File: src/rtl/sp_mem_ctrl.sv
// Request/response front end for a single-port RAM with one-cycle registered read.
// Optional power-up zero sweep of the RAM when SP_MEM_CTRL_INIT_EN is defined.
module sp_mem_ctrl #(
    parameter int unsigned ABITS = 4,
    parameter int unsigned WIDTH = 8
) (
    input  logic             clk,
    input  logic             rst,
    input  logic             req_valid,
    output logic             req_ready,
    input  logic             req_we,
    input  logic [ABITS-1:0] req_addr,
    input  logic [WIDTH-1:0] req_wdata,
    output logic             rsp_valid,
    input  logic             rsp_ready,
    output logic [WIDTH-1:0] rsp_rdata,
    output logic             mem_wren,
    output logic             mem_rden,
    output logic [ABITS-1:0] mem_addr,
    output logic [WIDTH-1:0] mem_wdata,
    input  logic [WIDTH-1:0] mem_rdata,
    output logic             busy
);

    localparam int unsigned CNT_W = 2;

    logic             pend_q, pend_d;
    logic [CNT_W-1:0] cnt_q, cnt_d;
    logic [WIDTH-1:0] data0_q, data0_d;
    logic [WIDTH-1:0] data1_q, data1_d;
    logic             run_c;
    logic             acc_c;
    logic             push_c;
    logic             pop_c;
    logic [ABITS-1:0] init_addr_c;

`ifdef SP_MEM_CTRL_INIT_EN
    typedef enum logic {ST_INIT, ST_RUN} state_t;

    state_t           state_q, state_d;
    logic [ABITS-1:0] init_addr_q, init_addr_d;

    always_ff @(posedge clk or posedge rst) begin
        if (rst) begin
            state_q     <= ST_INIT;
            init_addr_q <= '0;
        end else begin
            state_q     <= state_d;
            init_addr_q <= init_addr_d;
        end
    end

    // Sweep every address once, then hand over to normal operation.
    always_comb begin
        state_d     = state_q;
        init_addr_d = init_addr_q;
        if (state_q == ST_INIT) begin
            init_addr_d = init_addr_q + ABITS'(1);
            if (&init_addr_q) begin
                state_d = ST_RUN;
            end
        end
    end

    assign run_c       = (state_q == ST_RUN);
    assign busy        = (state_q == ST_INIT);
    assign init_addr_c = init_addr_q;
`else
    assign run_c       = 1'b1;
    assign busy        = 1'b0;
    assign init_addr_c = '0;
`endif

    always_ff @(posedge clk or posedge rst) begin
        if (rst) begin
            pend_q  <= 1'b0;
            cnt_q   <= '0;
            data0_q <= '0;
            data1_q <= '0;
        end else begin
            pend_q  <= pend_d;
            cnt_q   <= cnt_d;
            data0_q <= data0_d;
            data1_q <= data1_d;
        end
    end

    assign rsp_rdata = data0_q;

    always_comb begin
        rsp_valid = (cnt_q != '0);
        pop_c     = rsp_valid && rsp_ready;
        // Credit covers both the read in flight and the buffered responses.
        req_ready = run_c && !rst
                    && (((3'(pend_q) + 3'(cnt_q)) < 3'd2) || pop_c);
        acc_c     = req_valid && req_ready;

        mem_wren  = 1'b0;
        mem_rden  = 1'b0;
        mem_addr  = '0;
        mem_wdata = '0;
        if (!rst) begin
            if (run_c) begin
                mem_addr  = req_addr;
                mem_wdata = req_wdata;
                mem_wren  = acc_c && req_we;
                mem_rden  = acc_c && !req_we;
            end else begin
                mem_wren  = 1'b1;
                mem_addr  = init_addr_c;
            end
        end

        pend_d  = mem_rden;
        push_c  = pend_q;

        cnt_d   = cnt_q;
        data0_d = data0_q;
        data1_d = data1_q;
        // Two-entry shift FIFO: data0 is always the head.
        case ({push_c, pop_c})
            2'b10: begin
                if (cnt_q == 2'd0) begin
                    data0_d = mem_rdata;
                end else begin
                    data1_d = mem_rdata;
                end
                cnt_d = cnt_q + 2'd1;
            end
            2'b01: begin
                data0_d = data1_q;
                cnt_d   = cnt_q - 2'd1;
            end
            2'b11: begin
                if (cnt_q == 2'd1) begin
                    data0_d = mem_rdata;
                end else begin
                    data0_d = data1_q;
                    data1_d = mem_rdata;
                end
            end
            default: begin
            end
        endcase
    end

endmodule

File: config.mk
export PLATFORM = asap7
export DESIGN_NAME = sp_mem_ctrl
export DESIGN_NICKNAME = d
export VERILOG_FILES = /design/src/rtl/sp_mem_ctrl.sv
export SDC_FILE = /design/constraint.sdc
export NUM_CORES = 1
export LEC_CHECK = 0
export CORE_MARGIN = 1.5
export CORE_UTILIZATION = 60
export CORNER = BC
export DETAILED_ROUTE_END_ITERATION = 8
export DONT_BUFFER_PORTS = 1
export PLACE_DENSITY = 0.78
export SLEW_MARGIN = 20
export SYNTH_ARGS = -nofsm -noshare
export SYNTH_HDL_FRONTEND = slang
export SYNTH_SLANG_ARGS = --single-unit
File: constraint.sdc
# times in ps, capacitances in fF
create_clock -name clk -period 190 [get_ports clk]
set_input_delay 9.5 -clock clk [delete_from_list [all_inputs] [get_ports clk]]
set_output_delay 9.5 -clock clk [all_outputs]
set_load 5 [all_outputs]
==> results of run 1 <==
-- metrics by stage --
stage,setup WS (ps),hold slack (ps),instances
floorplan,28.7,14.4,122
global placement,27.7,14.5,157
detailed placement,24.2,14.7,157
CTS,10.0,4.03,200
global route,4.03,5.50,200
finish,7.20,5.25,200
-- report_power, final --
| part | switching, uW | leakage (uW) | internal, uW |
|---|---|---|---|
| clock | 46.9 | 0.000359 | 57.0 |
| sequential | 27.4 | 0.00228 | 208 |
| combinational | 131 | 0.00755 | 130 |
| total | 206 | 0.0102 | 395 |
-- worst min path at each step --
stage                 start                endpoint  slack [ps]  cells after the start
2_1_floorplan  mem_rdata[0]  data1_q[0]$_DFFE_PP0P_          14                      1
3_3_place_gp   mem_rdata[6]  data1_q[6]$_DFFE_PP0P_          15                      1
3_5_place_dp   mem_rdata[3]  data1_q[3]$_DFFE_PP0P_          15                      1
4_1_cts           rsp_ready    cnt_q[1]$_DFFE_PP0P_           4                      4
5_1_grt           rsp_ready    cnt_q[1]$_DFFE_PP0P_           5                      4
6_report          rsp_ready    cnt_q[1]$_DFFE_PP0P_           5                      4
-- state kept, by name (all words and copies together), names as in the netlist --
register and cells:
rsp_rdata 8, data1_q 8, pend_q 1, cnt_q 2
-- worst min-delay path: cells and delay by family --
family	cells	cell delay [ps]
AND/OR/NAND/NOR	2	15
AO/OA/AOI/OAI	1	14
buffers and inverters	1	14
-- kinds of logic after synthesis --
| logic type | after synthesis | synth area share |
|---|---|---|
| AO/OA/AOI/OAI | 24 | 0.198 |
| XOR/XNOR | 1 | 0.0105 |
| AND/OR/NAND/NOR | 31 | 0.193 |
| other | 2 | 0.00574 |
| buffers and inverters | 27 | 0.120 |
| flip-flops | 19 | 0.472 |
-- metal layers --
layer / track usage / part of all wire / up-vias
M4: 0.0248 / 0.093 / 38
M1: - / - / 436
M5: 0.0302 / 0.078 / 0
M7: 0 / 0 / -
M6: 0 / 0 / 0
M2: 0.115 / 0.28 / 578
M3: 0.153 / 0.54 / 89
-- cells in the final DEF (no fill, tap or decap), types with 2 or more instances in the layout --
cell type	count
AND2x2	12
AO21x1	3
OA21x2	11
BUFx3	8
OAI21x1	2
OA222x2	8
AND3x1	3
DFFASRHQNx1	19
BUFx2	41
TIEHIx1	19
INVx1	19
NAND2x1	11
-- cell type report --
class                   instances  area share
repair buffers                 46       0.173
well taps                      36      0.0525
inverters                      19      0.0415
clock buffers                   4      0.0226
tie cells                      20      0.0437
flip-flops and latches         19       0.360
multi-input cells              56       0.306
-- repair_timing --
action | in CTS | in global routing
endpoints found under the setup margin | 2 | 0
setup buffers | 1 | 0
hold endpoints to repair | 38 | 0
gates resized for setup | 0 | 0
hold buffers | 38 | 0
==> results.sh, run 1 <==
export IMPL_ys_top_cells_by_count="DFFASRHQNx1, INVx1, AND2x2, NAND2x1, OA21x2"
export IMPL_grtUsageTotal=0.0666
export IMPL_utilization=0.820
export IMPL_io_pins=50
export IMPL_dpl_cell_area_sq_um=16.7
export IMPL_status="finished clean"
export IMPL_crit_type="register to register"
export IMPL_drv_slew=0
export IMPL_clkTransAtPathRegs_ps=24
export IMPL_wl_m4_um=32
export IMPL_critical_path_endpoint_type="register"
export IMPL_wl_per_cell_um=1.73
export IMPL_synth_seq_cells=19
export IMPL_maxCapViolCount=0
export IMPL_tritoncts="done"
export IMPL_multiInputGateArea_sq_um=6.12
export IMPL_yosysWarnings=1
export IMPL_dp_hpwl_um=240
export IMPL_htreeDepth=1
export IMPL_fin_worst_skew_ps=2.33
export IMPL_core_area_sq_um=24.4
export IMPL_tightestPinTransition_ps=57.1
export IMPL_fin_crit_ps=183
export IMPL_cp_depth=5
export IMPL_slowest_stage="DFFASRHQNx1"
export IMPL_clkLatencyLatePin_ps=33
export IMPL_crit_fanout=8
export IMPL_first_global_vias=1127
export IMPL_die_width_um=8.04
export IMPL_synth_top_area_share=0.472
export IMPL_nets=190
export IMPL_p_leak_uw=0.0102
export IMPL_core_rowCount=18
export IMPL_dr_wl_m3_um=186
export IMPL_drive_gt1_frac=0.512
export IMPL_r2r_setup_slack_ps=7
export IMPL_rr_endpoint="rsp_rdata[6]$_DFFE_PP0P_"
export IMPL_worst_path_buf_inv=2
export IMPL_synth_seq_area_share=0.472
export IMPL_die_area_sq_um=64.7
export IMPL_die_y_um=8.04
export IMPL_grt_pass1_wl_um=556
export IMPL_period_share=0.962
export IMPL_p_total_uw=601
export IMPL_drtIter0Drc=24
export IMPL_yosysUniqueCellTypes=21
export IMPL_r2r_cells=5
export IMPL_relSlewSlack=0.822
export IMPL_critPathMaxStageDelay_ps=61
export IMPL_ant_nets=0
export IMPL_syn_to_final_growth_pct=31.2
export IMPL_rsz0062_at_grt="no"
export IMPL_ir_worst_vdd_v=0.0148
export IMPL_vias_per_cell=5.71
export IMPL_arrival_ps=204
export IMPL_vias=1141
export IMPL_required_ps=211
export IMPL_netlist_instances=104
export IMPL_stdcell_area_sq_um=20.0
export IMPL_hold_path_class="input port to register"
export IMPL_numCtsBuffers=3
export IMPL_cts_root_buffer="BUFx2"
export IMPL_crit_chain="BUFx3 -> NAND2x2 -> AO21x1 -> OA222x2 -> BUFx2"
export IMPL_gp_congestion=0.485
export IMPL_tns_ps=0
export IMPL_r2r_start="cnt_q[0]$_DFFE_PP0P_"
export IMPL_routed_wl_um=345
export IMPL_setup_viol=0
export IMPL_powerDensity_nw_per_um2=30000
export IMPL_dr_pass1_iters=4
export IMPL_regArea_sq_um=7.20
export IMPL_synth_area_sq_um=15.3
export IMPL_ys_flop_type="DFFASRHQNx1"
export IMPL_critPathTopFamily="flip-flops"
export IMPL_hold_viol_final=0
export IMPL_wl_m2_um=98
export IMPL_globalRoute_totalOverflow=0
export IMPL_port_buffers=0
export IMPL_nFillCells=109
export IMPL_drc=0
export IMPL_netlist_top_cells_area="DFFASRHQNx1, OA222x2, OA21x2"
export IMPL_cts_sinks=19
export IMPL_async_reset_ff_frac=1.00
export IMPL_antenna_cells=0
export IMPL_cts_max_path_buffers=2
export IMPL_max_freq_mhz=5470
export IMPL_start_util=0.625
export IMPL_cp_start_kind="register"
export IMPL_yosys_area_top_type="DFFASRHQNx1"
export IMPL_syn_area_per_cell_sq_um=0.147
export IMPL_crit_path_start="cnt_q[0]$_DFFE_PP0P_"
export IMPL_critPathCapture="rsp_rdata[6]$_DFFE_PP0P_"
export IMPL_grt_max_degree=32
(Power assumes the default switching activity.)
==> run 2, diff against run 1 <==
Settings changed: CORE_UTILIZATION 60 to 30, PLACE_DENSITY 0.78 to 0.46.
==> results.sh, run 2 (synthesis results as in run 1) <==
export IMPL_status="finished clean"
export IMPL_p_comb_frac=0.427
export IMPL_internal_power_uw=390
export IMPL_use_m4=0.0218
export IMPL_die_y_um=10.1
export IMPL_cts_root_buffer="BUFx2"
export IMPL_slowest_stage="DFFASRHQNx1"
export IMPL_rsz0062_at_grt="no"
export IMPL_tightestPinTransition_ps=67.2
export IMPL_layoutNonFillerInstCount=219
export IMPL_ant_nets=0
export IMPL_hold_path_class="input port to register"
export IMPL_nFillCells=271
export IMPL_required_ps=181
export IMPL_dr_wl_m3_um=167
export IMPL_globalRoute_totalOverflow=0
export IMPL_gp_congestion=0.493
export IMPL_first_global_vias=1171
export IMPL_port_buffers=0
export IMPL_powerDensity_nw_per_um2=28500
export IMPL_routed_wl_um=359
export IMPL_finalWorstSetupSlack_ps=5.04
export IMPL_tritoncts="done"
export IMPL_p_sw_uw=203
export IMPL_core_area_sq_um=47.7
export IMPL_clkTransAtPathRegs_ps=26
export IMPL_grt_busiest_layer="M2"
export IMPL_post_cts_resize_count=0
export IMPL_preCtsSetupSlack_ps=29.6
export IMPL_layout_common_cells="BUFx2, INVx1, DFFASRHQNx1, TIEHIx1"
export IMPL_crit_type="register to output pin"
export IMPL_cp_start_kind="register"
export IMPL_core_rowCount=25
export IMPL_wl_per_cell_um=1.64
export IMPL_stdcell_area_sq_um=20.8
export IMPL_relSlewSlack=0.790
export IMPL_worst_path_buf_inv=2
export IMPL_dp_hpwl_um=261
export IMPL_grt_pass1_wl_um=558
export IMPL_dr_pass1_iters=2
export IMPL_fin_worst_skew_ps=2.81
export IMPL_ir_worst_vdd_v=0.00410
export IMPL_swShare=0.342
export IMPL_arrival_ps=175
export IMPL_die_area_sq_um=103
export IMPL_setup_viol=0
export IMPL_grtUsagem2=0.0882
export IMPL_wl_m2_um=128
export IMPL_vias=1178
export IMPL_die_width_um=10.1
export IMPL_clkLatencyLatePin_ps=35
export IMPL_antenna_cells=0
export IMPL_whs_ps=0.0734
export IMPL_cts_max_path_buffers=2
export IMPL_place_inst=173
export IMPL_hold_viol_final=0
export IMPL_critPathTopFamily="flip-flops"
export IMPL_use_m3=0.0844
export IMPL_drive_gt1_frac=0.527
export IMPL_numCtsBuffers=3
export IMPL_wl_m4_um=34
export IMPL_clock_power_share=0.179
export IMPL_max_freq_mhz=5410
export IMPL_htreeDepth=1
export IMPL_final_common_cell="BUFx2"
export IMPL_r2r_setup_slack_ps=10
export IMPL_syn_to_final_growth_pct=36.6
export IMPL_dpl_cell_area_sq_um=17.3
export IMPL_vias_per_cell=5.38
export IMPL_start_util=0.319
export IMPL_grt_max_degree=32
export IMPL_crit_fanout=6
export IMPL_drc=0
export IMPL_cts_sinks=19
export IMPL_crit_chain="BUFx3 -> OA21x2 -> OA21x2 -> AND3x1 -> BUFx3"
export IMPL_multiInputGateArea_sq_um=6.12
export IMPL_p_seq_frac=0.393
export IMPL_io_pins=50
export IMPL_critPathMaxStageDelay_ps=47
export IMPL_period_share=0.973
export IMPL_fin_crit_ps=185
export IMPL_critical_path_endpoint_type="output pin"
export IMPL_p_leak_uw=0.0107
export IMPL_tns_ps=0
export IMPL_drv_slew=0
export IMPL_regArea_sq_um=7.20
export IMPL_grtUsageTotal=0.0441
export IMPL_drtIter0Drc=23
export IMPL_nets=195
export IMPL_maxCapViolCount=0
-- run 2: cell types whose count changed in the layout (fill, tap and decap cells not counted) --
| cell | delta |
|---|---|
| BUFx3 | +4 |
| BUFx2 | +1 |
-- run 2: area by class of cell --
cell class / count / share of cell area
sequential: 19 / 0.346
multi-input combinational: 56 / 0.294
timing repair buffer: 51 / 0.187
tap: 50 / 0.0700
tie: 20 / 0.0420
inverter: 19 / 0.0399
clock buffer: 4 / 0.0217
-- run 2: stage by stage --
step                      total power [uW]  utilization
after floorplan                        425            -
final                                  593        0.436
after global placement                 438        0.362
after detailed placement               440        0.362
after global routing                   613        0.436
after CTS                              597        0.436
-- run 2: path summary, 6_finish.rpt --
check / startpoint / to / depth (start not counted)
setup / recovery: pend_q$_DFF_PP0_ / mem_rden / 5
hold / removal: rsp_ready / rsp_rdata[1]$_DFFE_PP0P_ / 2
setup reg to reg: cnt_q[0]$_DFFE_PP0P_ / rsp_rdata[4]$_DFFE_PP0P_ / 7
hold reg to reg: data1_q[5]$_DFFE_PP0P_ / data1_q[5]$_DFFE_PP0P_ / 2
max in group asynchronous: rst / rsp_rdata[7]$_DFFE_PP0P_ / 4
min in group asynchronous: rst / pend_q$_DFF_PP0_ / 4
-- run 2: per-layer routing --
layer  vias up  part of all wire
M1         446                 -
M5           0             0.081
M6           0                 0
M3          71              0.47
M7           -                 0
M2         624              0.36
M4          37             0.095
-- run 2: power by group through the flow --
stage               clock network, uW  registers, uW  logic (uW)
CTS                               108            233         256
global route                      111            236         266
detailed placement                  0            238         201
global placement                    0            238         200
floorplan                           0            235         189
finish                            106            233         254
-- run 2: repair_timing --
item | CTS | global route
hold buffers | 39 | 0
setup buffers | 3 | 0
setup endpoints to repair | 1 | 0
hold endpoints to repair | 38 | 0
